===== config.mk =====
export PLATFORM = asap7
export DESIGN_NAME = neuron_mac
export DESIGN_NICKNAME = d
export VERILOG_FILES = /design/src/rtl/neuron_mac.sv
export SDC_FILE = /design/constraint.sdc
export NUM_CORES = 1
export LEC_CHECK = 0
export BUFFER_PORTS_ARGS = -buffer_cell BUFx4_ASAP7_75t_R
export CAP_MARGIN = 20
export CORE_UTILIZATION = 45
export CORNER = TC
export DETAILED_ROUTE_END_ITERATION = 6
export GPL_TIMING_DRIVEN = 0
export MAX_ROUTING_LAYER = M5
export SLEW_MARGIN = 20
export SYNTH_ARGS = -nofsm -noshare
export SYNTH_HDL_FRONTEND = slang
export SYNTH_SLANG_ARGS = --single-unit

===== constraint.sdc =====
# times in ps, capacitances in fF
create_clock -name clk -period 1490 [get_ports clk]
set_input_delay 298 -clock clk [delete_from_list [all_inputs] [get_ports clk]]
set_output_delay 298 -clock clk [all_outputs]
set_load 0.5 [all_outputs]

===== src/rtl/neuron_mac.sv =====
// Serial multiply-accumulate for one neuron: sum(x_i*w_i) + bias, saturated to Q8.8.
// Feeds the tanh CORDIC stage directly; x is Q1.7, w and bias are Q8.8.
module neuron_mac #(
  parameter int N_INPUTS = 8,
  parameter int ACC_W    = 32
) (
  input  logic        clk,
  input  logic        reset,
  input  logic        start,
  input  logic        in_valid,
  input  logic [7:0]  x_in,
  input  logic [15:0] w_in,
  input  logic [15:0] bias,
  output logic        busy,
  output logic [15:0] sum_out,
  output logic        out_valid
);

  localparam int CW = (N_INPUTS > 1) ? $clog2(N_INPUTS) : 1;

  typedef enum logic [1:0] {IDLE = 2'd0, ACC = 2'd1, BIAS = 2'd2, OUT = 2'd3} state_t;

  state_t                    state_r;
  logic signed [ACC_W-1:0]   acc_r;
  logic        [CW-1:0]      count_r;
  logic                      busy_r;
  logic        [15:0]        sum_r;
  logic                      out_valid_r;

  logic signed [23:0]        prod_s;
  logic signed [ACC_W-1:0]   prod_ext_s;
  logic signed [ACC_W-1:0]   bias_ext_s;
  logic signed [ACC_W-1:0]   shifted_s;
  logic        [15:0]        sat_s;

  assign prod_s     = $signed(x_in) * $signed(w_in);
  assign prod_ext_s = {{(ACC_W-24){prod_s[23]}}, prod_s};
  // Bias is Q8.8; shifting left by 7 aligns it with the Q9.15 products.
  assign bias_ext_s = {{(ACC_W-23){bias[15]}}, bias, 7'b0000000};
  assign shifted_s  = acc_r >>> 7;

  // Saturate the Q8.8 view of the accumulator: out of range when the bits above 15 disagree with the sign.
  always_comb begin
    sat_s = shifted_s[15:0];
    if (!shifted_s[ACC_W-1] && (|shifted_s[ACC_W-2:15])) begin
      sat_s = 16'h7FFF;
    end else if (shifted_s[ACC_W-1] && !(&shifted_s[ACC_W-2:15])) begin
      sat_s = 16'h8000;
    end else begin
      sat_s = shifted_s[15:0];
    end
  end

  // Control FSM with accumulator, pair counter and registered outputs.
  always_ff @(posedge clk or posedge reset) begin
    if (reset) begin
      state_r     <= IDLE;
      acc_r       <= '0;
      count_r     <= '0;
      busy_r      <= 1'b0;
      sum_r       <= 16'h0000;
      out_valid_r <= 1'b0;
    end else begin
      out_valid_r <= 1'b0;
      case (state_r)
        IDLE: begin
          if (start) begin
            acc_r   <= '0;
            count_r <= '0;
            busy_r  <= 1'b1;
            state_r <= ACC;
          end
        end
        ACC: begin
          if (in_valid) begin
            acc_r <= acc_r + prod_ext_s;
            if (count_r == CW'(N_INPUTS - 1)) begin
              count_r <= '0;
              state_r <= BIAS;
            end else begin
              count_r <= count_r + {{(CW-1){1'b0}}, 1'b1};
            end
          end
        end
        BIAS: begin
          acc_r   <= acc_r + bias_ext_s;
          state_r <= OUT;
        end
        OUT: begin
          sum_r       <= sat_s;
          out_valid_r <= 1'b1;
          busy_r      <= 1'b0;
          state_r     <= IDLE;
        end
        default: begin
          busy_r  <= 1'b0;
          state_r <= IDLE;
        end
      endcase
    end
  end

  assign busy      = busy_r;
  assign sum_out   = sum_r;
  assign out_valid = out_valid_r;

endmodule


Yosys cells after proc, flatten, opt, wreduce, memory -nomap -nowiden
Cells that the tools add are included.

Reductions and logical operators: 14. Equality and inequality tests: 7. Multiply operators: 1. Add/subtract/negate cells: 3. Muxes and demuxes: 16.

Operators by type and width (count): $pmux W32 S3 (1); $mux W32 (2); $add A32 B23 Y32 (1); $add A32 B24 Y32 (1); $mux W16 (2); $mul A8 B16 Y24 (1); $reduce_and A10 Y1 (1); $reduce_or A10 Y1 (1); $mux W3 (3); $reduce_and A3 Y1 (3); $pmux W2 S4 (1); $mux W2 (3); $ne A2 B2 Y1 const B (3); $pmux W3 S2 (1); $eq A2 B2 Y1 const B (2); $reduce_bool A2 Y1 (2); $add A3 B1 Y3 const B (1); $eq A3 B3 Y1 const B (1); $reduce_bool A3 Y1 (1); $eq A2 B1 Y1 const B (1); $logic_and A1 B1 Y1 (2); $logic_not A1 Y1 (2); $logic_not A2 Y1 (1); $mux W1 (2); 2 further kinds (2).

Output and inout port bits: 18. Input bits: 44. Register bits: 55. Logic and storage cells: 47.

Longest topological paths before layout
Word-level depth: 5. Depth in mapped cells: 24. Depth with buffers taken out: 22.

Worst setup path after synthesis
No wires, ideal clock.

Path kind: input to register. From: input port w_in[15]. To: register acc_r[31]. Arrival: 1057.6 ps. Library setup time: 18.8 ps. Required time: 1471.2 ps. Setup slack: 413.6 ps. Stages: 20. Path buffers: 3. Cell sequence: BUFx6f BUFx2 BUFx2 NAND2x1 INVx1 FAx1 INVx1 XNOR2x2 FAx1 XNOR2x2 XNOR2x2 AND3x1 AND2x2 AND3x1 AO21x1 AND5x1 OA211x2 OA21x2 OA21x2 OA22x2.

Word-level cells in the longest chain between the ends: 4.

Ends and longest elaborated chain: from (decl) (line 12) `input logic [15:0] w_in,`; $mul A8 B16 Y24 (line 36) `assign prod_s = $signed(x_in) * $signed(w_in);`; $add A32 B24 Y32 (line 76) `acc_r <= acc_r + prod_ext_s;`; $mux W32 (line 75) `if (in_valid) begin`; $pmux W32 S3 (line 65) `case (state_r)`; to (signal assigned) (line 76); to (signal assigned) (line 86) `acc_r <= acc_r + bias_ext_s;`; to (decl) (line 24) `logic signed [ACC_W-1:0] acc_r;`.

No other way between the ends. The select of a mux whose other input is x is not followed. A chain may end at the register's enable or synchronous reset.

Worst setup path after layout
Same ends and word-level chain as after synthesis.

==> flow_metrics.py <==
metrics = {
    "sta": {
        "setup_tns_ps": 0,
        "timing.final.crit_share_pct": 74.1,
        "unrepaired_setup_endpoints_after_global_routing": "no",
        "setup_slack_ps": 386,
        "fin_crit_ps": 1104,
        "final-setup-viol-count": 0,
        "worstMarginPinSlew_ps": 174,
        "timing.final.max_slew_violations": 0,
        "finalHoldWorstSlack_ps": 54.0,
        "max_freq_mhz": 906,
        "slew_margin_rel_pct": 45.7,
        "finalClockSkew_ps": 5.66,
        "timing_hold_violations_final": 0,
    },
    "die": {
        "row_count": 66,
        "die_height_um": 20.2,
        "ios": 62,
        "chipWidth_um": 20.2,
        "design.die.area_um2": 406,
        "design.core.area_um2": 322,
        "initial_utilization_pct": 46.0,
    },
    "global_routing": {
        "grt_pass1_wl_um": 5060,
        "track_usage_pct": 12.4,
        "largest_net_degree_at_the_start_of_global_routing": 26,
        "grt_pass1_vias": 9820,
        "global_route.overflow_total": 0,
    },
    "setup_path": {
        "critical_path_depth": 20,
        "required_time_reported_for_the_critical_path_endpoint_ps": 1541,
        "worstReg2RegStart": "acc_r[5]$_DFFE_PP0P_",
        "slowest_delay_ps": 136,
        "timing.critical_path.fanout_max": 10,
        "worst-setup-path-type": "input pin to flop",
        "arrival_ps": 1154,
        "critPathCaptureType": "flop",
        "critPathMostFrequentCell": "XNOR2x2_ASAP7_75t_R",
        "crit_path_cell_trace": "BUFx6f > BUFx2 > BUFx2 > NAND2x1 > INVx1 > FAx1 > INVx1 > XNOR2x2 > FAx1 > XNOR2x2 > XNOR2x2 > AND3x1 > AND2x2 > AND3x1 > AO21x1 > AND5x1 > OA211x2 > OA21x2 > OA21x2 > OA22x2",
        "rr_endpoint": "acc_r[29]$_DFFE_PP0P_",
        "reg2regPathDepth": 20,
        "timing.critical_path.buf_inv": 5,
        "crit_slowest_cell": "FAx1_ASAP7_75t_R",
        "worst_setup_path_start_kind": "input pin",
        "crit_family": "adder cells",
        "regToRegSetupSlack_ps": 689,
    },
    "synth": {
        "ys_warn_count": 1,
        "postSynthAreaPerCell_um2": 0.120,
        "yosysUniqueCellTypes": 42,
        "ys_seq_area_share_pct": 14.1,
        "top_ff_cell_synth": "DFFASRHQNx1_ASAP7_75t_R",
        "netlist_area_um2": 148,
        "yosys_register_bits": 55,
        "syn_inst": 1235,
        "postSynth.asyncResetShare_pct": 100,
    },
    "finish": {
        "fill_cells": 1829,
        "final_layout_size_suffix_gt1_share_pct": 35.1,
        "insertedDiodeCount": 0,
        "design.final.nets": 1516,
        "flow.area_growth_from_synthesis_pct": 8.40,
        "final_core_util_pct": 49.9,
    },
    "detailed_routing": {
        "drt_first_pass_iters": 5,
        "drtAntennaViolNets": 0,
        "detail_route.iter0.violations": 332,
        "total_number_of_vias": 10500,
        "drt_wl_total_um": 3110,
        "drc_errors": 0,
        "routed_via_density": 7.13,
        "wl_per_cell_um": 2.11,
    },
    "clock_tree": {
        "clkLatencyLatePin_ps": 66,
        "cts.path.max_buffers": 2,
        "cts_sinks": 55,
        "cts.clk_slew.worst_paths_ps": 37,
        "cts.repair.resized": 0,
        "htree_num_levels": 2,
        "number_of_cts_inserted_buffers": 5,
        "tritoncts_clock_tree": "done",
        "holdBufCountCts": 0,
        "postCtsSetupBuffers": 0,
        "cts_root_buf": "BUFx4_ASAP7_75t_R",
    },
    "placed_design": {
        "setup_ws_pre_cts_ps": 310,
        "place.detailed.hpwl_um": 2660,
        "finalWeightedCongestion": 0.627,
        "port_buffers": 45,
    },
    "outcome": {
        "status": "finished, final reports clean",
    },
    "worst_hold_path": {
        "worst_hold_path.num_cells": 1,
        "worst_hold_path_type": "flop to flop",
        "hp-start": "sum_out[12]$_DFFE_PP0P_",
        "sink_of_the_worst_hold_path": "sum_out[12]$_DFFE_PP0P_",
    },
    "job": {
        "max_cap_violations": 0,
    },
}
## synth_stat cells (all sizes together), types with 10 or more instances
cell	count	area share, %
FA	129	18
AND2	79	4.7
NOR2	50	2.9
OA211	15	1.2
AOI21	11	0.86
OR3	20	1.2
OAI21	28	2.2
BUF	61	3.1
AO221	19	1.9
AO32	24	1.9
NAND2	100	5.9
AND4	14	0.96
DFFASRHQN	55	14
OR4	10	0.69
OR2	31	1.8
AND3	21	1.2
INV	224	6.6
MAJ	26	2.3
XOR2	53	5.7
AO22	15	1.3
XNOR2	95	10
AO21	72	4.2
OA21	44	3.0
## kinds of logic (layout without fill, tap and decap cells)
family / count (synthesis) / after routing / synth area share [%]
AO/OA/AOI/OAI: 255 / 255 / 19.7
XOR/XNOR: 148 / 148 / 16.0
adder cells (fa/ha/maj): 155 / 155 / 20.0
buffers and inverters: 285 / 340 / 9.68
flip-flops: 55 / 55 / 14.1
other: 1 / 55 / 0.0295
AND/OR/NAND/NOR: 336 / 336 / 20.4
## area by class of cell
type / count / area (um^2) / share of cell area (%)
Multi-Input combinational cell: 894 / 113 / 70.3
Sequential cell: 55 / 20.8 / 13.0
Inverter: 224 / 9.81 / 6.10
Timing Repair Buffer: 47 / 5.18 / 3.22
Buffer: 61 / 4.56 / 2.84
Tap cell: 132 / 3.85 / 2.39
Tie cell: 55 / 2.41 / 1.50
Clock inverter: 3 / 0.554 / 0.344
Clock buffer: 5 / 0.510 / 0.317
## sequential cells by signal (all words and copies together), names as in the netlist
name,count
sum_out,16
busy,1
count_r,3
acc_r,32
out_valid,1
state_r,2
## per-layer routing
metal,vias up,track usage [%],routed length [um],part of all wire (%)
M7,-,-,0,0
M3,535,19.3,1520,49
M1,3863,-,-,-
M4,23,2.02,267,8.6
M5,0,0.847,22,0.71
M6,0,-,0,0
M2,6103,24.2,1300,42
## how the worst max path moves through the flow
stage,end,from,slack [ps]
2_1_floorplan,acc_r[31]$_DFFE_PP0P_,w_in[15],414
3_3_place_gp,acc_r[29]$_DFFE_PP0P_,x_in[0],312
3_5_place_dp,acc_r[29]$_DFFE_PP0P_,x_in[0],310
4_1_cts,acc_r[29]$_DFFE_PP0P_,x_in[0],385
5_1_grt,acc_r[29]$_DFFE_PP0P_,x_in[0],347
6_report,acc_r[31]$_DFFE_PP0P_,w_in[15],386
## through the flow
stage	instance area, um^2	instances
after CTS	161	1476
after floorplan	151	1289
after global routing	161	1476
after global placement	159	1466
final	161	1476
after detailed placement	160	1468
## layout by cell type (no fill, tap or decap), types with 53 or more instances in the layout
cell                     synthesis  routed
AO21x1_ASAP7_75t_R              72      72
AND2x2_ASAP7_75t_R              79      79
XNOR2x2_ASAP7_75t_R             92      92
TIEHIx1_ASAP7_75t_R              1      55
INVx1_ASAP7_75t_R              224     223
BUFx2_ASAP7_75t_R               57      57
FAx1_ASAP7_75t_R               129     129
XOR2x2_ASAP7_75t_R              53      53
DFFASRHQNx1_ASAP7_75t_R         55      55
NAND2x1_ASAP7_75t_R            100     100
Power is not shown: default switching activity piles up to over one toggle a cycle in this logic, so the estimate is an artifact.
